--- src/rtl/ir_fetch_seq.sv ---
// ----------------------------------------------------------------------------
// ir_fetch_seq
// Two-byte instruction fetch sequencer placed downstream of the address
// register file (ARF). It puts PC on the ARF B port and uses it as the memory
// address. It reads the low and then the high instruction byte through a ready
// handshake, and pulses the ARF increment after each byte. It then presents
// the assembled 16-bit instruction register.
//
// Parameters
//   TIMEOUT        consecutive not-ready cycles in a request state before the
//                  fetch aborts (1..255)
// Ports
//   clk, rst_n     clock, asynchronous active-low reset
//   start          request one fetch (sampled only in IDLE)
//   pc_addr        ARF out_b (PC while arf_out_b_sel = 2'b11)
//   mem_data       memory read data, valid with mem_rdy
//   mem_rdy        memory read complete
//   mem_rd         memory read request
//   mem_addr       memory address (pc_addr while mem_rd, else 0)
//   arf_out_b_sel  ARF out_b_sel
//   arf_funsel     ARF funsel (2'b01 = increment)
//   arf_r_sel      ARF r_sel (bit 0 = PC enable)
//   ir             assembled instruction {second byte, first byte}
//   ir_valid       one-cycle pulse, ir updated this cycle
//   busy           high in every state except IDLE
//   fetch_err      one-cycle pulse, fetch aborted on timeout
// ----------------------------------------------------------------------------
module ir_fetch_seq #(
    parameter int unsigned TIMEOUT = 15
) (
    input  logic        clk,
    input  logic        rst_n,
    input  logic        start,
    input  logic [7:0]  pc_addr,
    input  logic [7:0]  mem_data,
    input  logic        mem_rdy,
    output logic        mem_rd,
    output logic [7:0]  mem_addr,
    output logic [1:0]  arf_out_b_sel,
    output logic [1:0]  arf_funsel,
    output logic [3:0]  arf_r_sel,
    output logic [15:0] ir,
    output logic        ir_valid,
    output logic        busy,
    output logic        fetch_err
);

    localparam int unsigned CNT_W = $clog2(TIMEOUT + 1);

    localparam logic [1:0] OUT_B_PC  = 2'b11;
    localparam logic [1:0] FUN_INC   = 2'b01;
    localparam logic [3:0] RSEL_PC   = 4'b0001;

    typedef enum logic [2:0] {
        S_IDLE  = 3'd0,
        S_REQ_L = 3'd1,
        S_INC_L = 3'd2,
        S_REQ_H = 3'd3,
        S_INC_H = 3'd4,
        S_DONE  = 3'd5,
        S_ERR   = 3'd6
    } state_e;

    state_e             state_q, state_d;
    logic [CNT_W-1:0]   wait_cnt_q, wait_cnt_d;
    logic [7:0]         lo_q, lo_d;
    logic [7:0]         hi_q, hi_d;
    logic [15:0]        ir_q, ir_d;
    logic               timeout_hit;

    // The not-ready cycle that would bring the counter up to TIMEOUT aborts.
    assign timeout_hit = (wait_cnt_q == CNT_W'(TIMEOUT - 1));

    // State and datapath registers.
    always_ff @(posedge clk or negedge rst_n) begin
        if (!rst_n) begin
            state_q    <= S_IDLE;
            wait_cnt_q <= '0;
            lo_q       <= 8'h00;
            hi_q       <= 8'h00;
            ir_q       <= 16'h0000;
        end else begin
            state_q    <= state_d;
            wait_cnt_q <= wait_cnt_d;
            lo_q       <= lo_d;
            hi_q       <= hi_d;
            ir_q       <= ir_d;
        end
    end

    // Next-state logic.
    always_comb begin
        state_d = state_q;
        case (state_q)
            S_IDLE: begin
                if (start) begin
                    state_d = S_REQ_L;
                end
            end
            S_REQ_L: begin
                if (mem_rdy) begin
                    state_d = S_INC_L;
                end else if (timeout_hit) begin
                    state_d = S_ERR;
                end
            end
            S_INC_L: begin
                state_d = S_REQ_H;
            end
            S_REQ_H: begin
                if (mem_rdy) begin
                    state_d = S_INC_H;
                end else if (timeout_hit) begin
                    state_d = S_ERR;
                end
            end
            S_INC_H: begin
                state_d = S_DONE;
            end
            S_DONE: begin
                state_d = S_IDLE;
            end
            S_ERR: begin
                state_d = S_IDLE;
            end
            default: begin
                state_d = S_IDLE;
            end
        endcase
    end

    // Wait counter, byte staging and IR load.
    always_comb begin
        wait_cnt_d = wait_cnt_q;
        lo_d       = lo_q;
        hi_d       = hi_q;
        ir_d       = ir_q;
        case (state_q)
            // Both exits into a request state clear the counter.
            S_IDLE, S_INC_L: begin
                wait_cnt_d = '0;
            end
            S_REQ_L: begin
                if (mem_rdy) begin
                    lo_d = mem_data;
                end else begin
                    wait_cnt_d = wait_cnt_q + CNT_W'(1);
                end
            end
            S_REQ_H: begin
                if (mem_rdy) begin
                    hi_d = mem_data;
                end else begin
                    wait_cnt_d = wait_cnt_q + CNT_W'(1);
                end
            end
            // Both bytes land in IR together on the edge that enters DONE.
            S_INC_H: begin
                ir_d = {hi_q, lo_q};
            end
            default: begin
                wait_cnt_d = wait_cnt_q;
            end
        endcase
    end

    // Moore outputs decoded from the state register.
    always_comb begin
        mem_rd        = 1'b0;
        mem_addr      = 8'h00;
        arf_out_b_sel = 2'b00;
        arf_funsel    = 2'b00;
        arf_r_sel     = 4'b0000;
        ir_valid      = 1'b0;
        fetch_err     = 1'b0;
        busy          = (state_q != S_IDLE);
        case (state_q)
            S_REQ_L, S_REQ_H: begin
                mem_rd        = 1'b1;
                arf_out_b_sel = OUT_B_PC;
                mem_addr      = pc_addr;
            end
            S_INC_L, S_INC_H: begin
                arf_r_sel  = RSEL_PC;
                arf_funsel = FUN_INC;
            end
            S_DONE: begin
                ir_valid = 1'b1;
            end
            S_ERR: begin
                fetch_err = 1'b1;
            end
            default: begin
                mem_rd = 1'b0;
            end
        endcase
    end

    assign ir = ir_q;

endmodule

--- config.mk ---
export PLATFORM = ihp-sg13g2
export DESIGN_NAME = ir_fetch_seq
export DESIGN_NICKNAME = d
export VERILOG_FILES = /design/src/rtl/ir_fetch_seq.sv
export SDC_FILE = /design/constraint.sdc
export NUM_CORES = 1
export LEC_CHECK = 0
export ABC_AREA = 1
export BUFFER_PORTS_ARGS = -buffer_cell sg13g2_buf_2
export CAP_MARGIN = 40
export CORE_ASPECT_RATIO = 0.7
export CORE_UTILIZATION = 46
export DETAILED_ROUTE_END_ITERATION = 8
export GPL_TIMING_DRIVEN = 0
export PLACE_DENSITY = 0.88
export REMOVE_ABC_BUFFERS = 1
export SETUP_SLACK_MARGIN = 0.15
export SLEW_MARGIN = 5
export SYNTH_ARGS = -nofsm -noshare
export SYNTH_HDL_FRONTEND = slang
export SYNTH_SLANG_ARGS = --single-unit
--- constraint.sdc ---
create_clock -name clk -period 1 [get_ports clk]
set_clock_uncertainty 0.05 [all_clocks]
set_input_delay 0.1 -clock clk [delete_from_list [all_inputs] [get_ports clk]]
set_output_delay 0.1 -clock clk [all_outputs]
set_load 0.02 [all_outputs]
==> results.json, run 1 <==
{
  "max_cap_violations": 0,
  "gr-usage-all-layers_pct": 8.18,
  "hold_violations": 0,
  "r2r_start": "state_q[0]",
  "fin_crit_sh_pct": 124,
  "path_max_fanout": 7,
  "grt_pass1_vias": 1664,
  "crit_chain": "buf_2 > nand2_2 > buf_8 > buf_1 > nor3_2 > buf_8 > buf_16 > nand2_2 > o21ai_1",
  "final_area_sq_um": 5080,
  "fillers": 190,
  "p_leak_uw": 0.141,
  "die_w_um": 134,
  "cp-start-kind": "flip-flop",
  "place_hpwl_mm": 4.71,
  "grtUsagemetal2_pct": 23.2,
  "setup_ws_ps": -241,
  "crit_type": "reg -> reg",
  "diodes": 0,
  "drive_gt1_share_pct": 46.6,
  "seq_area_sq_um": 1920,
  "first_pass_iters": 4,
  "setup_viol": 42,
  "ant_nets": 0,
  "synth_top_area_share_pct": 61.0,
  "synth_area_leaders": "dfrbpq_1 61%, nand2_1 6.5%, o21ai_1 6.4%",
  "seq_area_frac_synth_pct": 61.0,
  "drv_fanout": 0,
  "routed_via_density": 5.93,
  "nets": 317,
  "std_cell_rows": 17,
  "overflow": 0,
  "status": "finished with violations",
  "drtIter0Drc": 186,
  "max_slew.worst_pin.slew_ps": 264,
  "timing.hold.ws_ps": 34.6,
  "power_uw": 7820,
  "grt-busiest-layer": "Metal2",
  "start_util_pct": 49.7,
  "violations": "setup timing",
  "gp_congestion": 0.468,
  "grtUsagemetal3_pct": 10.8,
  "syn_area_per_cell_sq_um": 17.3,
  "synthToLayoutAreaGrowth_pct": 62.3,
  "synth.yosys.warnings": 1,
  "cp_slowest_cell": "dfrbpq_2",
  "min-delay-start": "mem_data[1]",
  "io-pin-count": 56,
  "grt_util_metal4_pct": 0.340,
  "multi_input_area_sq_um": 1070,
  "drc": 0,
  "worstSetupStartpoint": "state_q[0]",
  "grt_max_degree": 9,
  "ys_types": 21,
  "grt_pass1_wl_mm": 12.0,
  "n_tap_cell": 0,
  "syn-cell-area_sq_um": 3130,
  "hold_depth": 3,
  "r2r_cells": 9,
  "coreArea_sq_um": 6290,
  "cp_data_arrival_time_ps": 1270,
  "cp-end-kind": "flip-flop",
  "postPlaceCellArea_sq_um": 3590,
  "die_y_um": 104,
  "required_ps": 1030,
  "portBuffers": 51,
  "slew_headroom_pct": 89.5,
  "clock-sinks": 39,
  "slowest_delay_ps": 210,
  "cts_buffers": 9,
  "root_buffer": "buf_4",
  "wl_per_cell_um": 31.5,
  "holdCritPathClass": "in -> reg",
  "htreeDepth": 3,
  "cts_tree": "done",
  "via_count": 1754,
  "max_freq_mhz": 806,
  "clock_latency_ps": 230,
  "period_needed_ps": 1240,
  "clkTransAtPathRegs_ps": 50,
  "p_per_area_nw_per_um2": 1540,
  "die_area_sq_um": 13900,
  "vdd.ir_drop.worst_mv": 17.2,
  "ys_seq_elements": 39,
  "netlist.top_cell.by_area": "dfrbpq_1",
  "rsz0062_at_grt": "true",
  "antenna_found_initial": 0,
  "synthesis.instances": 181,
  "wl_mm": 9.33,
  "cts_max_path_buffers": 2,
  "slew_violations": 0
}
## metrics by stage
stage / setup TNS [ps] / setup WS [ps] / cells / util, %
after floorplan: -10130 / -525 / 170 / -
after global placement: -19220 / -739 / 221 / 55.2
after detailed placement: -8990 / -474 / 238 / 57.1
after CTS: -1630 / -108 / 287 / 75.9
after global routing: -7650 / -285 / 296 / 80.7
final: -5260 / -241 / 296 / 80.7
## Yosys cell counts, drive strengths merged
cell / count
nand2: 31
nand2b: 2
inv: 23
dfrbpq: 39
buf: 14
tielo: 1
o21ai: 22
nor2: 14
a21oi: 11
nor3: 2
nand3: 4
and2: 1
nand4: 1
nor2b: 9
mux2: 6
a22oi: 1
## area by class of cell
cell class                 instances  area share [%]
clock buffer                       9            2.57
clock inverter                     1           0.107
multi-input combinational        104            21.0
timing repair buffer             116            35.0
inverter                          23            3.00
sequential                        39            37.7
tie                                4           0.572
## logic make-up after synthesis
group                  after synthesis  synth area share, %
other                                1                0.232
DFF                                 39                 61.0
muxes                                6                 3.48
and+or+nand+nor                     64                 16.6
buffers and inverters               37                 8.75
AOI/OAI and AO/OA                   34                 9.91
## power by group
group / internal, uW / total, uW / switching (uW)
Combinational: 1980 / 3700 / 1720
Clock: 333 / 705 / 372
Sequential: 3120 / 3410 / 289
Total: 5430 / 7820 / 2380
## worst max-delay path: cells and delay by family, from the launching register on
family / cells / cell delay (ps)
buffers and inverters: 5 / 460
DFF: 1 / 210
and+or+nand+nor: 3 / 290
AOI/OAI and AO/OA: 1 / 70
## layout by cell type, fill, tap and decap left out
cell type | synthesis | routed
a21oi_1 | 11 | 3
a21oi_2 | 0 | 8
a22oi_1 | 1 | 1
and2_2 | 0 | 1
buf_1 | 7 | 23
buf_16 | 0 | 14
buf_2 | 5 | 57
buf_4 | 0 | 10
buf_8 | 2 | 14
dfrbpq_1 | 39 | 36
dfrbpq_2 | 0 | 3
dlygate4sd3_1 | 0 | 7
inv_1 | 22 | 19
inv_2 | 0 | 2
inv_4 | 1 | 2
inv_8 | 0 | 1
mux2_1 | 6 | 6
nand2_1 | 28 | 20
nand2_2 | 3 | 11
nand2b_1 | 2 | 2
nand3_1 | 4 | 4
nand4_1 | 1 | 1
nor2_1 | 14 | 3
nor2_2 | 0 | 11
nor2b_1 | 9 | 7
nor2b_2 | 0 | 2
nor3_2 | 1 | 2
o21ai_1 | 22 | 22
tielo | 1 | 4
## per-layer routing
layer   routed length (um)  vias up
Metal3                3390       87
Metal2                5340      838
Metal1                   -      829
Metal5                   0        -
Metal4                 598        0
## sequential cells by signal (all words and copies together), names as in the netlist
name        count
wait_cnt_q      4
hi_q            8
state_q         3
ir             16
lo_q            8
## final timing paths
path	to	slack, ps
setup / recovery	hi_q[7]	-240
hold / removal	hi_q[1]	30
setup reg to reg	hi_q[7]	-240
hold reg to reg	ir[15]	250
max in group asynchronous	ir[12]	260
min in group asynchronous	lo_q[6]	160
## what timing repair did
item	in CTS	in global routing
gates resized for setup	91	36
pin swaps	7	9
hold buffers	7	0
setup endpoints to repair	52	63
setup buffers	32	9
endpoints found under the hold margin	8	0
Note: power is estimated with default switching activity, not from simulation.
==> inputs of run 2 (changes only) <==
--- a/config.mk
+++ b/config.mk
@@ -9,10 +9,12 @@
 export BUFFER_PORTS_ARGS = -buffer_cell sg13g2_buf_2
 export CAP_MARGIN = 40
 export CORE_ASPECT_RATIO = 0.7
+export CORE_MARGIN = 20
 export CORE_UTILIZATION = 46
 export DETAILED_ROUTE_END_ITERATION = 8
 export GPL_TIMING_DRIVEN = 0
 export PLACE_DENSITY = 0.88
+export RECOVER_POWER = 100
 export REMOVE_ABC_BUFFERS = 1
 export SETUP_SLACK_MARGIN = 0.15
 export SLEW_MARGIN = 5
==> run 2 against run 1 <==
- the flow still finishes with violations (setup timing)
- first-iteration DRC count shrank 41%
- combinational power decreased by 8.4%
- power down 4.3%
- wire length fell by 3.6%
- critical path type unchanged
- highest routed layer unchanged
==> results.json, run 2 (synthesis results as in run 1) <==
{
  "status": "finished with violations",
  "violations": "setup timing",
  "coreArea_sq_um": 6320,
  "path_max_fanout": 4,
  "cts_max_path_buffers": 2,
  "seq_area_sq_um": 1920,
  "crit_path_frequent_cell": "buf_1",
  "antenna_found_initial": 0,
  "metal2_length_mm": 4.59,
  "dpl.cell_count": 237,
  "htreeDepth": 3,
  "layout_common_cells": "45 x buf_1, 36 x dfrbpq_1, 33 x buf_2",
  "clock-sinks": 39,
  "drc": 0,
  "root_buffer": "buf_4",
  "multi_input_area_sq_um": 1050,
  "metal3WireLength_mm": 3.36,
  "clock_latency_ps": 230,
  "crit_family": "buffers and inverters",
  "fin_crit_sh_pct": 120,
  "clkTransAtPathRegs_ps": 50,
  "gp_congestion": 0.488,
  "die_w_um": 139,
  "cp-end-kind": "flip-flop",
  "slew_headroom_pct": 90.2,
  "std_cell_rows": 17,
  "holdCritPathClass": "in -> reg",
  "wl_per_cell_um": 30.8,
  "fin_cells": 292,
  "gr-usage-all-layers_pct": 7.16,
  "diodes": 0,
  "via_count": 1739,
  "setup_viol": 40,
  "required_ps": 1050,
  "hold_violations": 0,
  "drv_fanout": 0,
  "drive_gt1_share_pct": 36.6,
  "ant_nets": 0,
  "max_slew.worst_pin.slew_ps": 246,
  "cp-start-kind": "flip-flop",
  "overflow": 0,
  "max_cap_violations": 0,
  "io-pin-count": 56,
  "place_hpwl_mm": 4.76,
  "setup_ws_ps": -199,
  "portBuffers": 51,
  "n_tap_cell": 0,
  "crit_buf_inv": 7,
  "crit_chain": "inv_4 > nand2_2 > buf_8 > inv_8 > nand3_1 > buf_1 > buf_1 > buf_1 > buf_2 > a21oi_2",
  "start_util_pct": 49.5,
  "synthToLayoutAreaGrowth_pct": 55.6,
  "cp_slowest_cell": "dfrbpq_2",
  "grt_pass1_wl_mm": 11.7,
  "grt_pass1_vias": 1628,
  "drtIter0Drc": 110,
  "cp_data_arrival_time_ps": 1250,
  "p_per_area_nw_per_um2": 1540,
  "setup_tns_ps": -2640,
  "first_pass_iters": 4,
  "fillers": 240,
  "wl_mm": 8.99,
  "grt_max_degree": 9,
  "wl_metal4_mm": 1.04,
  "max_freq_mhz": 834,
  "period_needed_ps": 1200,
  "timing.hold.ws_ps": 14.5,
  "die_y_um": 109,
  "routed_via_density": 5.96,
  "rsz0062_at_grt": "true",
  "crit_type": "reg -> reg",
  "die_area_sq_um": 15100,
  "cts_buffers": 9,
  "slowest_delay_ps": 210,
  "largest_register_ffs": 16,
  "cts_tree": "done",
  "final_common_cell": "buf_1",
  "vdd.ir_drop.worst_mv": 13.8,
  "nets": 313,
  "slew_violations": 0,
  "p_leak_uw": 0.146
}
==> run 2: cell count changes in the layout (fill, tap and decap cells not counted), sizes merged <==
cell	previous run	this run
buf	118	115
dlygate4sd3	7	6
==> run 2: repair_timing <==
item                       4_1_cts  5_1_grt
setup endpoints to repair       53       55
hold endpoints to repair         6        1
setup buffers                   24       15
pin swaps                        7        7
cloned                           0        0
resized for setup               65       40
hold buffers                     5        1
==> run 2: final cells by class <==
class                           count  area share [%]
Clock inverter                      1           0.112
Inverter                           23            3.09
Timing Repair Buffer              112            32.7
Sequential cell                    39            39.3
Tie cell                            4           0.596
Clock buffer                        9            2.68
Multi-Input combinational cell    104            21.5
==> run 2: final timing paths <==
check                      slack [ps]  depth (start not counted)       to        start
setup / recovery                 -200                         10  lo_q[4]   state_q[2]
hold / removal                     10                          3  hi_q[1]  mem_data[1]
setup reg to reg                 -200                         10  lo_q[4]   state_q[2]
hold reg to reg                   240                          2  lo_q[2]      lo_q[2]
max in group asynchronous         440                          3    ir[8]        rst_n
min in group asynchronous         150                          2  lo_q[0]        rst_n
==> run 2: power breakdown <==
part           internal (uW)  switching, uW
clock                    333            364
sequential              3120            273
combinational           1760           1630
total                   5210           2270
==> run 2: through the flow <==
step	worst slack [ps]	utilization (%)	area [sq um]	power [uW]
after detailed placement	-472	56.7	3590	5170
final	-199	77.0	4870	7480
after floorplan	-525	-	3010	4390
after global routing	-216	77.0	4870	7810
after global placement	-757	54.9	3470	5050
after CTS	-60.3	70.4	4450	6820
==> run 2: worst min-delay path: stages <==
cell and delay [ps]:
buf_2 60, inv_1 50, a21oi_2 50
==> run 2: layer usage <==
layer	part of all wire, %	global-route usage (%)	up-vias
Metal4	12	1.77	0
Metal2	51	18.9	825
Metal5	0	0	-
Metal1	-	-	821
Metal3	37	9.45	93
